## src/rtl/sdm_bitstream_source.sv

```systemverilog
// Second-order sigma-delta modulator: 8-bit unsigned PCM in over valid/ready, 1-bit stream out,
// one new sample consumed every OSR clocks at the phase counter's load slot.
module sdm_bitstream_source #(
  parameter int unsigned WIDTH = 8,
  parameter int unsigned OSR   = 64,
  parameter int unsigned ACC_W = 18
) (
  input  logic             CLK,
  input  logic             RST,
  input  logic [WIDTH-1:0] DIN,
  input  logic             DIN_VALID,
  output logic             DIN_READY,
  output logic             BIT_OUT,
  output logic             SAMPLE_TICK,
  output logic             UNDERRUN
);

  localparam int unsigned PhW  = (OSR > 1) ? $clog2(OSR) : 1;
  localparam int unsigned SumW = ACC_W + 2;
  localparam int          Half = 1 << (WIDTH - 1);
  localparam int          AccMax = (1 << (ACC_W - 1)) - 1;

  localparam logic [PhW-1:0]          PhLast    = PhW'(OSR - 1);
  localparam logic [WIDTH-1:0]        ActiveRst = WIDTH'(Half);
  localparam logic signed [SumW-1:0]  HalfS     = SumW'(Half);
  localparam logic signed [SumW-1:0]  SatHi     = SumW'(AccMax);
  localparam logic signed [SumW-1:0]  SatLo     = -SatHi;

  logic [PhW-1:0]          phase_q, phase_d;
  logic [WIDTH-1:0]        pend_q, pend_d;
  logic                    pend_valid_q, pend_valid_d;
  logic [WIDTH-1:0]        active_q, active_d;
  logic signed [ACC_W-1:0] i1_q, i1_d;
  logic signed [ACC_W-1:0] i2_q, i2_d;
  logic                    bit_q, bit_d;
  logic                    tick_q, tick_d;
  logic                    underrun_q, underrun_d;

  logic                    load_slot;
  logic                    xfer;
  logic signed [SumW-1:0]  x_ext, fb_ext, i1_ext, i2_ext, sum1, sum2;

  // Symmetric clamp so the integrators never wrap or change sign on overflow.
  function automatic logic signed [ACC_W-1:0] sat(input logic signed [SumW-1:0] v);
    logic signed [SumW-1:0] c;
    c = v;
    if (v > SatHi) begin
      c = SatHi;
    end else if (v < SatLo) begin
      c = SatLo;
    end
    return c[ACC_W-1:0];
  endfunction

  always_comb begin
    load_slot    = (phase_q == PhLast);
    xfer         = DIN_VALID & ~pend_valid_q;
    phase_d      = load_slot ? '0 : phase_q + PhW'(1);

    pend_d       = pend_q;
    pend_valid_d = pend_valid_q;
    active_d     = active_q;
    tick_d       = 1'b0;
    underrun_d   = 1'b0;

    if (load_slot) begin
      if (pend_valid_q) begin
        active_d     = pend_q;
        pend_valid_d = 1'b0;
        tick_d       = 1'b1;
      end else begin
        underrun_d   = 1'b1;
      end
    end

    // A transfer can only coincide with a load slot when pending is empty, so it never
    // collides with the load above.
    if (xfer) begin
      pend_d       = DIN;
      pend_valid_d = 1'b1;
    end

    x_ext  = $signed({{(SumW - WIDTH){1'b0}}, active_q}) - HalfS;
    fb_ext = bit_q ? HalfS : -HalfS;
    i1_ext = $signed({{(SumW - ACC_W){i1_q[ACC_W-1]}}, i1_q});
    i2_ext = $signed({{(SumW - ACC_W){i2_q[ACC_W-1]}}, i2_q});

    sum1   = i1_ext + x_ext - fb_ext;
    sum2   = i2_ext + i1_ext - fb_ext;
    i1_d   = sat(sum1);
    i2_d   = sat(sum2);
    bit_d  = ~i2_d[ACC_W-1];
  end

  always_ff @(posedge CLK or negedge RST) begin
    if (!RST) begin
      phase_q      <= '0;
      pend_q       <= '0;
      pend_valid_q <= 1'b0;
      active_q     <= ActiveRst;
      i1_q         <= '0;
      i2_q         <= '0;
      bit_q        <= 1'b0;
      tick_q       <= 1'b0;
      underrun_q   <= 1'b0;
    end else begin
      phase_q      <= phase_d;
      pend_q       <= pend_d;
      pend_valid_q <= pend_valid_d;
      active_q     <= active_d;
      i1_q         <= i1_d;
      i2_q         <= i2_d;
      bit_q        <= bit_d;
      tick_q       <= tick_d;
      underrun_q   <= underrun_d;
    end
  end

  assign DIN_READY   = ~pend_valid_q;
  assign BIT_OUT     = bit_q;
  assign SAMPLE_TICK = tick_q;
  assign UNDERRUN    = underrun_q;

endmodule

```

## config.mk

```make
export PLATFORM = ihp-sg13g2
export DESIGN_NAME = sdm_bitstream_source
export DESIGN_NICKNAME = d
export VERILOG_FILES = /design/src/rtl/sdm_bitstream_source.sv
export SDC_FILE = /design/constraint.sdc
export NUM_CORES = 1
export LEC_CHECK = 0
export BUFFER_PORTS_ARGS = -buffer_cell sg13g2_buf_1
export CORE_UTILIZATION = 29
export CTS_BUF_LIST = sg13g2_buf_2
export DETAILED_ROUTE_END_ITERATION = 10
export SETUP_SLACK_MARGIN = 0.05
export SYNTH_ARGS = -nofsm -noshare
export SYNTH_HDL_FRONTEND = slang
export SYNTH_SLANG_ARGS = --single-unit
export TNS_END_PERCENT = 30
```

## constraint.sdc

```tcl
create_clock -name CLK -period 5.18 [get_ports CLK]
set_input_delay 1.036 -clock CLK [delete_from_list [all_inputs] [get_ports CLK]]
set_output_delay 1.036 -clock CLK [all_outputs]
set_load 0.02 [all_outputs]
```

==> metrics, run 1 <==
maximum clock rate just over 300 MHz; Comb pwr share 0.016; CTS sink cnt 62; CP most frequent cell buf_1; Placed Cells 834; hpwl dp 15,600 um; postcts setup bufs 0; height of the die 228 um; number of remaining DRC errors 0; FF+latch count, synth 62; slowest CP cell xor2_1; Clock Latency Late Sink 320 ps; Final Setup Violations 0; DR vias/cell around 6.6; largest cells by area after synthesis dfrbpq_1, o21ai_1, xnor2_1; Worst Path Max Fanout 8; failing checks fanout limit; Mapped Nets 842; Yosys Warn Count 1; iteration count of the initial detailed-routing pass 4; H-tree depth 4; CP delay by family, top simple AND/OR/NAND/NOR gates; crit end category flop; setup TNS 0 ps; final WL approximately 20,000 um; DR iter-0 viols 303; WL/cell about 23 um; GRT Util Overall 0.0514; I/O Buffers 14; Clock power frac 0.212; Final Hold Viols 0; sequential fraction of the synthesis area 0.281; kind of critical path reg -> reg; Slew @ Worst Pin 503 ps; WP data arrival between 3000 and 4000 ps; full die area 52,000 um2; site row count 50; number of routed nets with antenna violations 0; crit path launch type flop; total grt overflow 0; FILL cells between 2,000 and 3,000; Ports 15; RSZ-0062 raised after global routing no; Switching Share 0.145; clk buf depth 2; initial cell density of the core 0.297; share of cells above drive strength 1 0.0305; die width between 200 and 250 um; Metal4 wire len 616 um; most frequent cells in the layout o21ai_1, buf_1, nand2_1; commonest non-fill, non-tap cell in the layout o21ai_1; internal power 0.715 mW; Crit path largest cell delay roughly 300 ps; pins over their fanout limit 1; Yosys cell types 39; Nets approximately 860; number of global-route vias before repair between 5,000 and 6,000; final period utilization 0.620; area leader, netlist dfrbpq_1; first-pass GRT wire length ~33,000 um; initial antenna violation count 0; core region area 36,400 um2; area grow syn2layout -0.402%; DP Area about 11,000 um2; hold path startpoint pend_q[2]$_DFFE_PN0P_; Hold Path Class reg -> reg; clock slew at reported path FFs ~60 ps; Power Dens Cells 77.8 nW/um2; clock tree from TritonCTS built; cts bufs inserted 17; number of max-cap violations 0; Gate Count Post-Synth 831; diode count 0; Non-Filler Instances 853; Metal3 wire length around 9100 um; critical path required time 5380 ps; top cell type's share of synthesized area 0.281; cell area after layout roughly 11,000 um2; worst r2r src BIT_OUT$_DFF_PN0_; via count roughly 5,600; VDD IR max 1.20 mV; Tmin final 3210 ps; crit-path cells buf_1 -> buf_1 -> xor2_1 -> xor2_1 -> mux2_2 -> and2_2 -> nand2b_1 -> o21ai_1 -> xnor2_1 -> nand4_1 -> nor3_2 -> a21oi_1 -> nor4_2 -> buf_1 -> buf_1 -> or3_1; largest net degree at the start of global routing 17; Resized cells post-CTS 0; Mean Syn Cell Area between 10 and 15 um2; tap cells 0; Mapped Area 10,800 um2; Slew Viols, Final 0; sw power 0.121 mW; Slew HR 0.799; Flop pwr share 0.772; status finished with violations; Metal2 WL 10,000 um; gpl congestion 0.468; Setup crit start BIT_OUT$_DFF_PN0_; Final Power 0.837 mW; CTS Hold Bufs 0; Leak between 1500 and 2000 nW; root buf cell buf_2; Worst Path Buf+Inv 4; Setup Skew ~17 ps
==> power by group through the flow <==
stage | Clock [mW] | Combinational [mW] | Sequential [mW]
2_1_floorplan | 0 | 0.00410 | 0.657
3_3_place_gp | 0 | 0.0133 | 0.657
3_5_place_dp | 0 | 0.0135 | 0.657
4_1_cts | 0.186 | 0.0136 | 0.646
5_1_grt | 0.206 | 0.0151 | 0.645
6_report | 0.178 | 0.0132 | 0.646
==> final cells by class <==
cell class / instances / area, um2 / area share
multi-input cells: 659 / 6810 / 0.633
flip-flops and latches: 62 / 3040 / 0.282
repair buffers: 76 / 552 / 0.0512
inverters: 37 / 203 / 0.0189
clock buffers: 17 / 154 / 0.0143
clock inverters: 2 / 10.9 / 0.00101
==> per-stage QoR <==
| stage | setup slack [ps] | hold slack (ps) | util |
|---|---|---|---|
| final | 1970 | 269 | 0.296 |
| after floorplan | 2860 | 258 | - |
| after detailed placement | 2010 | 272 | 0.291 |
| after global routing | 1770 | 289 | 0.296 |
| after global placement | 2140 | 268 | 0.291 |
| after CTS | 1960 | 275 | 0.296 |
==> cells in the mapped netlist, drive strengths merged <==
| library cell | number |
|---|---|
| and3 | 9 |
| or2 | 20 |
| a221oi | 16 |
| and2 | 22 |
| nand4 | 14 |
| or3 | 10 |
| nand2 | 68 |
| inv | 37 |
| a21oi | 65 |
| a21o | 22 |
| buf | 73 |
| nand3b | 11 |
| nor2b | 13 |
| mux2 | 23 |
| dfrbpq | 62 |
| xor2 | 28 |
| nand3 | 23 |
| xnor2 | 50 |
| a22oi | 17 |
| and4 | 8 |
| nor3 | 27 |
| o21ai | 120 |
| nand2b | 13 |
| nor4 | 12 |
| or4 | 2 |
| nor2 | 66 |
==> kinds of logic after synthesis <==
kind of cell	synth area share
compound gates	0.220
xor+xnor	0.105
buf+inv	0.0891
flops	0.281
mux	0.0388
simple gates	0.266
==> final timing paths <==
| check | endpoint | slack, ps | cells past startpoint |
|---|---|---|---|
| min reg2reg | active_q[2]$_DFFE_PN0P_ | 270 | 2 |
| max in group asynchronous | i2_q[14]$_DFF_PN0_ | 3500 | 4 |
| min | active_q[2]$_DFFE_PN0P_ | 270 | 2 |
| min in group asynchronous | i1_q[3]$_DFF_PN0_ | 930 | 1 |
| max | i2_q[0]$_DFF_PN0_ | 1970 | 16 |
| max reg2reg | i2_q[0]$_DFF_PN0_ | 1970 | 16 |
==> per-layer routing <==
metal / track usage / vias to the layer above / part of all wire
Metal3: 0.0840 / 117 / 0.46
Metal5: 0 / - / 0
Metal1: - / 2970 / -
Metal4: 0.000589 / 0 / 0.031
Metal2: 0.125 / 2545 / 0.51
==> worst reg2reg max path, stage delays in order, from the launching register on <==
cell      delay, ps
dfrbpq_1        210
buf_1           150
buf_1           190
xor2_1          300
xor2_1          280
mux2_2          240
and2_2          100
nand2b_1         80
o21ai_1         190
xnor2_1         170
nand4_1         200
nor3_2          140
a21oi_1         100
nor4_2          190
buf_1           200
buf_1           210
or3_1           130
==> state kept, by name, indices dropped and copies added, names as in the netlist <==
register and cells:
i2_q 18, active_q 8, BIT_OUT 1, UNDERRUN 1
phase_q 6, pend_q 8, i1_q 18, SAMPLE_TICK 1
pend_valid_q 1
Note: power is estimated with default switching activity, not from simulation.
==> run 2, diff against run 1 <==
==> constraint.sdc (replaced) <==
create_clock -name CLK -period 3 [get_ports CLK]
set_input_delay 0.6 -clock CLK [delete_from_list [all_inputs] [get_ports CLK]]
set_output_delay 0.6 -clock CLK [all_outputs]
set_load 0.02 [all_outputs]
==> metrics, run 2 (synthesis gave the netlist of run 1 again) <==
via count 5,721 (+1.6%); RR Endpoint i2_q[2]$_DFF_PN0_; area grow syn2layout 0.302%; setup TNS 0 ps (unchanged); number of remaining DRC errors 0 (unchanged); Setup crit start BIT_OUT$_DFF_PN0_; CP Depth 16 (unchanged); total grt overflow 0 (unchanged); WL/cell 23.3 um (+0.77%); critical path required time 3190 ps (-2190 ps); Power Dens Cells 133 nW/um2 (+70%); FILL cells 2,504 (-0.080%); CP delay by family, top buffers and inverters; clock tree from TritonCTS built; height of the die 228 um (unchanged); number of routed nets with antenna violations 0 (unchanged); final period utilization 0.893 (+0.273); crit path launch type flop; CP most frequent cell buf_1; VDD IR max 2.02 mV (+68%); share of cells above drive strength 1 0.0384 (+0.00794); Final Power 1.44 mW (+72%); hpwl dp 16,100 um (+3.1%); worst r2r src BIT_OUT$_DFF_PN0_; I/O Buffers 14 (unchanged); H-tree depth 4 (unchanged); Setup crit end i2_q[2]$_DFF_PN0_; core region area 36,400 um2 (unchanged); diode count 0 (unchanged); Slew @ Worst Pin 415 ps (-88.1 ps); cell area after layout 10,800 um2 (+0.71%); Slew HR 0.835 (+0.0352); WP data arrival 2870 ps (-540 ps); Clock Latency Late Sink 320 ps (about the same); Final Hold Viols 0 (unchanged); initial cell density of the core 0.297 (unchanged); DR iter-0 viols 281 (-7.3%); Fin Hold WS 272 ps (+3.67 ps); pins over their fanout limit 1 (unchanged); crit-path cells buf_1 -> buf_1 -> buf_1 -> nand3b_1 -> mux2_1 -> o21ai_1 -> o21ai_1 -> nor2_1 -> o21ai_1 -> a221oi_1 -> or2_1 -> and4_1 -> nor4_1 -> buf_1 -> buf_1 -> o21ai_1; Slew Viols, Final 0 (unchanged); first-pass GRT wire length 32,900 um (+1.2%); status finished with violations; clk buf depth 2 (unchanged); biggest regs i1_q x18, i2_q x18; Leak 1620 nW (-0.15%); crit end category flop; Setup Skew 13.7 ps (-3.70 ps); number of max-cap violations 0 (unchanged); iteration count of the initial detailed-routing pass 5 (+1); kind of critical path reg -> reg; maximum clock rate 373 MHz (+20%); largest net degree at the start of global routing 17 (unchanged); die width 228 um (unchanged); Nets 870 (+0.69%); Worst Path Max Fanout 8 (unchanged); failing checks fanout limit; Ports 15 (unchanged); RSZ-0062 raised after global routing yes; Crit path largest cell delay 250 ps (-50 ps); commonest non-fill, non-tap cell in the layout o21ai_1; Tmin final 2680 ps (-534 ps); initial antenna violation count 0 (unchanged); site row count 50 (unchanged); gpl congestion 0.472 (+0.77%); reg2reg setup slack 320 ps (-1650 ps); most frequent cells in the layout o21ai_1, buf_1, nand2_1; clock slew at reported path FFs 60 ps (about the same); slowest CP cell dfrbpq_1; full die area 52,000 um2 (unchanged); DR vias/cell 6.66 (+0.87%); GRT Util Overall 0.0521 (+0.000745); cts bufs inserted 17 (unchanged); number of global-route vias before repair 5,589 (+0.79%); r2r worst-path depth 16 (unchanged); root buf cell buf_2; CTS Hold Bufs 0 (unchanged); final WL 20,000 um (+1.5%); Worst Path Buf+Inv 5 (+1); Hold Path Class reg -> reg; Final Setup Violations 0 (unchanged); DP Area 10,600 um2 (+0.39%); CTS sink cnt 62 (unchanged); tap cells 0 (unchanged)
run 2: cell types whose count changed in the layout (fill, tap and decap cells not counted), sizes merged:
cell | before | now
buf | 93 | 99
run 2: power by group:
part | switching [mW] | total, mW | internal [mW]
clock | 0.183 | 0.297 | 0.112
sequential | 0.00405 | 1.12 | 1.11
combinational | 0.0133 | 0.0233 | 0.00986
total | 0.201 | 1.44 | 1.23
run 2: how the worst min path moves through the flow:
stage / startpoint / to / cells after the start
finish: pend_q[7]$_DFFE_PN0P_ / active_q[7]$_DFFE_PN1P_ / 1
global route: phase_q[2]$_DFF_PN0_ / phase_q[2]$_DFF_PN0_ / 1
CTS: pend_q[7]$_DFFE_PN0P_ / active_q[7]$_DFFE_PN1P_ / 1
detailed placement: phase_q[2]$_DFF_PN0_ / phase_q[2]$_DFF_PN0_ / 1
global placement: pend_q[7]$_DFFE_PN0P_ / active_q[7]$_DFFE_PN1P_ / 1
floorplan: pend_q[7]$_DFFE_PN0P_ / active_q[7]$_DFFE_PN1P_ / 1
run 2: area by class of cell:
cell class / count / area (um2) / share of cell area
multi-input cells: 659 / 6820 / 0.629
flip-flops and latches: 62 / 3040 / 0.280
repair buffers: 82 / 619 / 0.0571
inverters: 37 / 203 / 0.0187
clock buffers: 17 / 154 / 0.0142
clock inverters: 2 / 10.9 / 0.00100
run 2: timing repair:
item | CTS | global route
resized for setup | 0 | 4
setup buffers | 0 | 3
setup endpoints to repair | 0 | 22
run 2: per-stage QoR:
stage                     worst slack (ps)  utilization  cells
after floorplan                        676            -    831
after global placement                 299        0.293    837
after detailed placement               264        0.293    837
after CTS                              248        0.297    856
after global routing                  32.2        0.298    859
final                                  321        0.298    859
run 2: routing by layer:
metal	GRT usage	wire length, um	share of wire	vias to the layer above
Metal1	-	-	-	2985
Metal2	0.122	10100	0.50	2613
Metal3	0.0897	9410	0.47	121
Metal4	0	516	0.026	2
Metal5	0	4	0.00020	-
==> run 3, diff against run 2 <==
==> constraint.sdc (replaced) <==
create_clock -name CLK -period 3.5 [get_ports CLK]
set_input_delay 0.7 -clock CLK [delete_from_list [all_inputs] [get_ports CLK]]
set_output_delay 0.7 -clock CLK [all_outputs]
set_load 0.02 [all_outputs]
==> metrics, run 3 (synthesis gave the netlist of run 1 again) <==
status finished with violations; failing checks fanout limit; area grow syn2layout -0.655%; setup TNS 0 ps (unchanged); cell area after layout 10,700 um2 (-0.95%); biggest regs i1_q x18, i2_q x18; crit end category flop; H-tree depth 4 (unchanged); full die area 52,000 um2 (unchanged); number of routed nets with antenna violations 0 (unchanged); Metal4 wire len 476 um (-7.8%); Comb pwr share 0.016 (about the same); commonest non-fill, non-tap cell in the layout o21ai_1; number of max-cap violations 0 (unchanged); post-layout util 0.295 (-0.00284); Resized cells post-CTS 0 (unchanged); maximum clock rate 341 MHz (-8.7%); Flop pwr share 0.776 (about the same); Tmin final 2930 ps (+256 ps); final WL 19,900 um (-0.44%); Clock power frac 0.208 (+0.002); DP Area 10,600 um2 (-0.65%); GRT Util Overall 0.0523 (+0.000205); crit path launch type flop; Final Setup Violations 0 (unchanged); initial antenna violation count 0 (unchanged); Leak 1640 nW (+0.69%); Slew @ Worst Pin 621 ps (+206 ps); CTS sink cnt 62 (unchanged); I/O Buffers 14 (unchanged); site row count 50 (unchanged); pre-CTS setup slack 550 ps (+286 ps); die width 228 um (unchanged); Final Hold Viols 0 (unchanged); Worst Path Max Fanout 8 (unchanged); hpwl dp 15,900 um (-1.3%); final worst slack 566 ps (+244 ps); FILL cells 2,475 (-1.2%); initial cell density of the core 0.297 (unchanged); DR vias/cell 6.55 (-1.7%); Switching Share 0.142 (+0.00212); Ports 15 (unchanged); cts bufs inserted 17 (unchanged); VDD IR max 1.51 mV (-25%); final period utilization 0.838 (-0.0545); root buf cell buf_2; sw power 0.175 mW (-13%); Hold Path Class reg -> reg; clk buf depth 2 (unchanged); postcts setup bufs 0 (unchanged); WP data arrival 3120 ps (+250 ps); tap cells 0 (unchanged); WL/cell 23.5 um (+0.73%); RSZ-0062 raised after global routing no; pins over their fanout limit 1 (unchanged); Metal3 wire length 8970 um (-4.7%); share of cells above drive strength 1 0.0318 (-0.00661); kind of critical path reg -> reg; Setup Skew 11.1 ps (-2.63 ps); Clock Latency Late Sink 320 ps (about the same); most frequent cells in the layout o21ai_1, buf_1, nand2_1; diode count 0 (unchanged); largest net degree at the start of global routing 17 (unchanged); clock tree from TritonCTS built; DR iter-0 viols 282 (+0.36%); height of the die 228 um (unchanged); internal power 1.06 mW (-14%); Nets 860 (-1.1%); critical path required time 3690 ps (+500 ps); via count 5,558 (-2.8%); core region area 36,400 um2 (unchanged); Power Dens Cells 115 nW/um2 (-13%); Final Power 1.23 mW (-14%); clock slew at reported path FFs 60 ps (about the same); iteration count of the initial detailed-routing pass 5 (unchanged); Slew HR 0.752 (-0.0824); gpl congestion 0.470 (-0.23%); first-pass GRT wire length 33,200 um (+0.92%); CTS Hold Bufs 0 (unchanged); number of global-route vias before repair 5,616 (+0.48%); Slew Viols, Final 0 (unchanged); number of remaining DRC errors 0 (unchanged); Metal2 WL 10,400 um (+3.5%); total grt overflow 0 (unchanged)
[run 3: path summary, 6_finish.rpt]
check,from,endpoint,slack (ps),depth (start not counted)
min,pend_q[7]$_DFFE_PN0P_,active_q[7]$_DFFE_PN1P_,270,1
max in group asynchronous,RST,active_q[0]$_DFFE_PN0P_,2010,4
min reg2reg,pend_q[7]$_DFFE_PN0P_,active_q[7]$_DFFE_PN1P_,270,1
min in group asynchronous,RST,i1_q[3]$_DFF_PN0_,730,1
max reg2reg,i1_q[8]$_DFF_PN0_,i2_q[5]$_DFF_PN0_,570,13
max,i1_q[8]$_DFF_PN0_,i2_q[5]$_DFF_PN0_,570,13
[run 3: critical path, cell delays in order, from the launching register on]
cell and delay, ps:
dfrbpq_1 260, xor2_1 300, xor2_1 310, mux2_2 250
and2_2 100, nand2b_1 80, o21ai_1 210, xnor2_1 180
nand4_1 210, nor3_2 150, a21oi_1 110, nor4_2 320
buf_1 240, o21ai_1 90
[run 3: stage by stage]
stage               hold slack (ps)  cells
floorplan                       258    831
global placement                269    830
detailed placement              271    830
CTS                             282    849
global route                    286    849
finish                          274    849
[run 3: cell type report]
type,count,area [um2],share of cell area
clock inverters,2,10.9,0.00101
flip-flops and latches,62,3040,0.283
repair buffers,72,524,0.0488
multi-input cells,659,6810,0.634
clock buffers,17,154,0.0144
inverters,37,203,0.0189
[run 3: metal layers]
| metal | vias up | global-route usage | part of all wire |
|---|---|---|---|
| Metal5 | - | 0 | 0.0023 |
| Metal4 | 4 | 0.000337 | 0.024 |
| Metal3 | 119 | 0.0843 | 0.45 |
| Metal2 | 2473 | 0.129 | 0.52 |
| Metal1 | 2962 | - | - |
[run 3: power by group through the flow]
stage	Sequential, mW	Combinational (mW)	Clock, mW
after floorplan	0.972	0.00601	0
after global placement	0.972	0.0194	0
after detailed placement	0.973	0.0202	0
after CTS	0.957	0.0203	0.265
after global routing	0.956	0.0221	0.296
final	0.958	0.0198	0.257
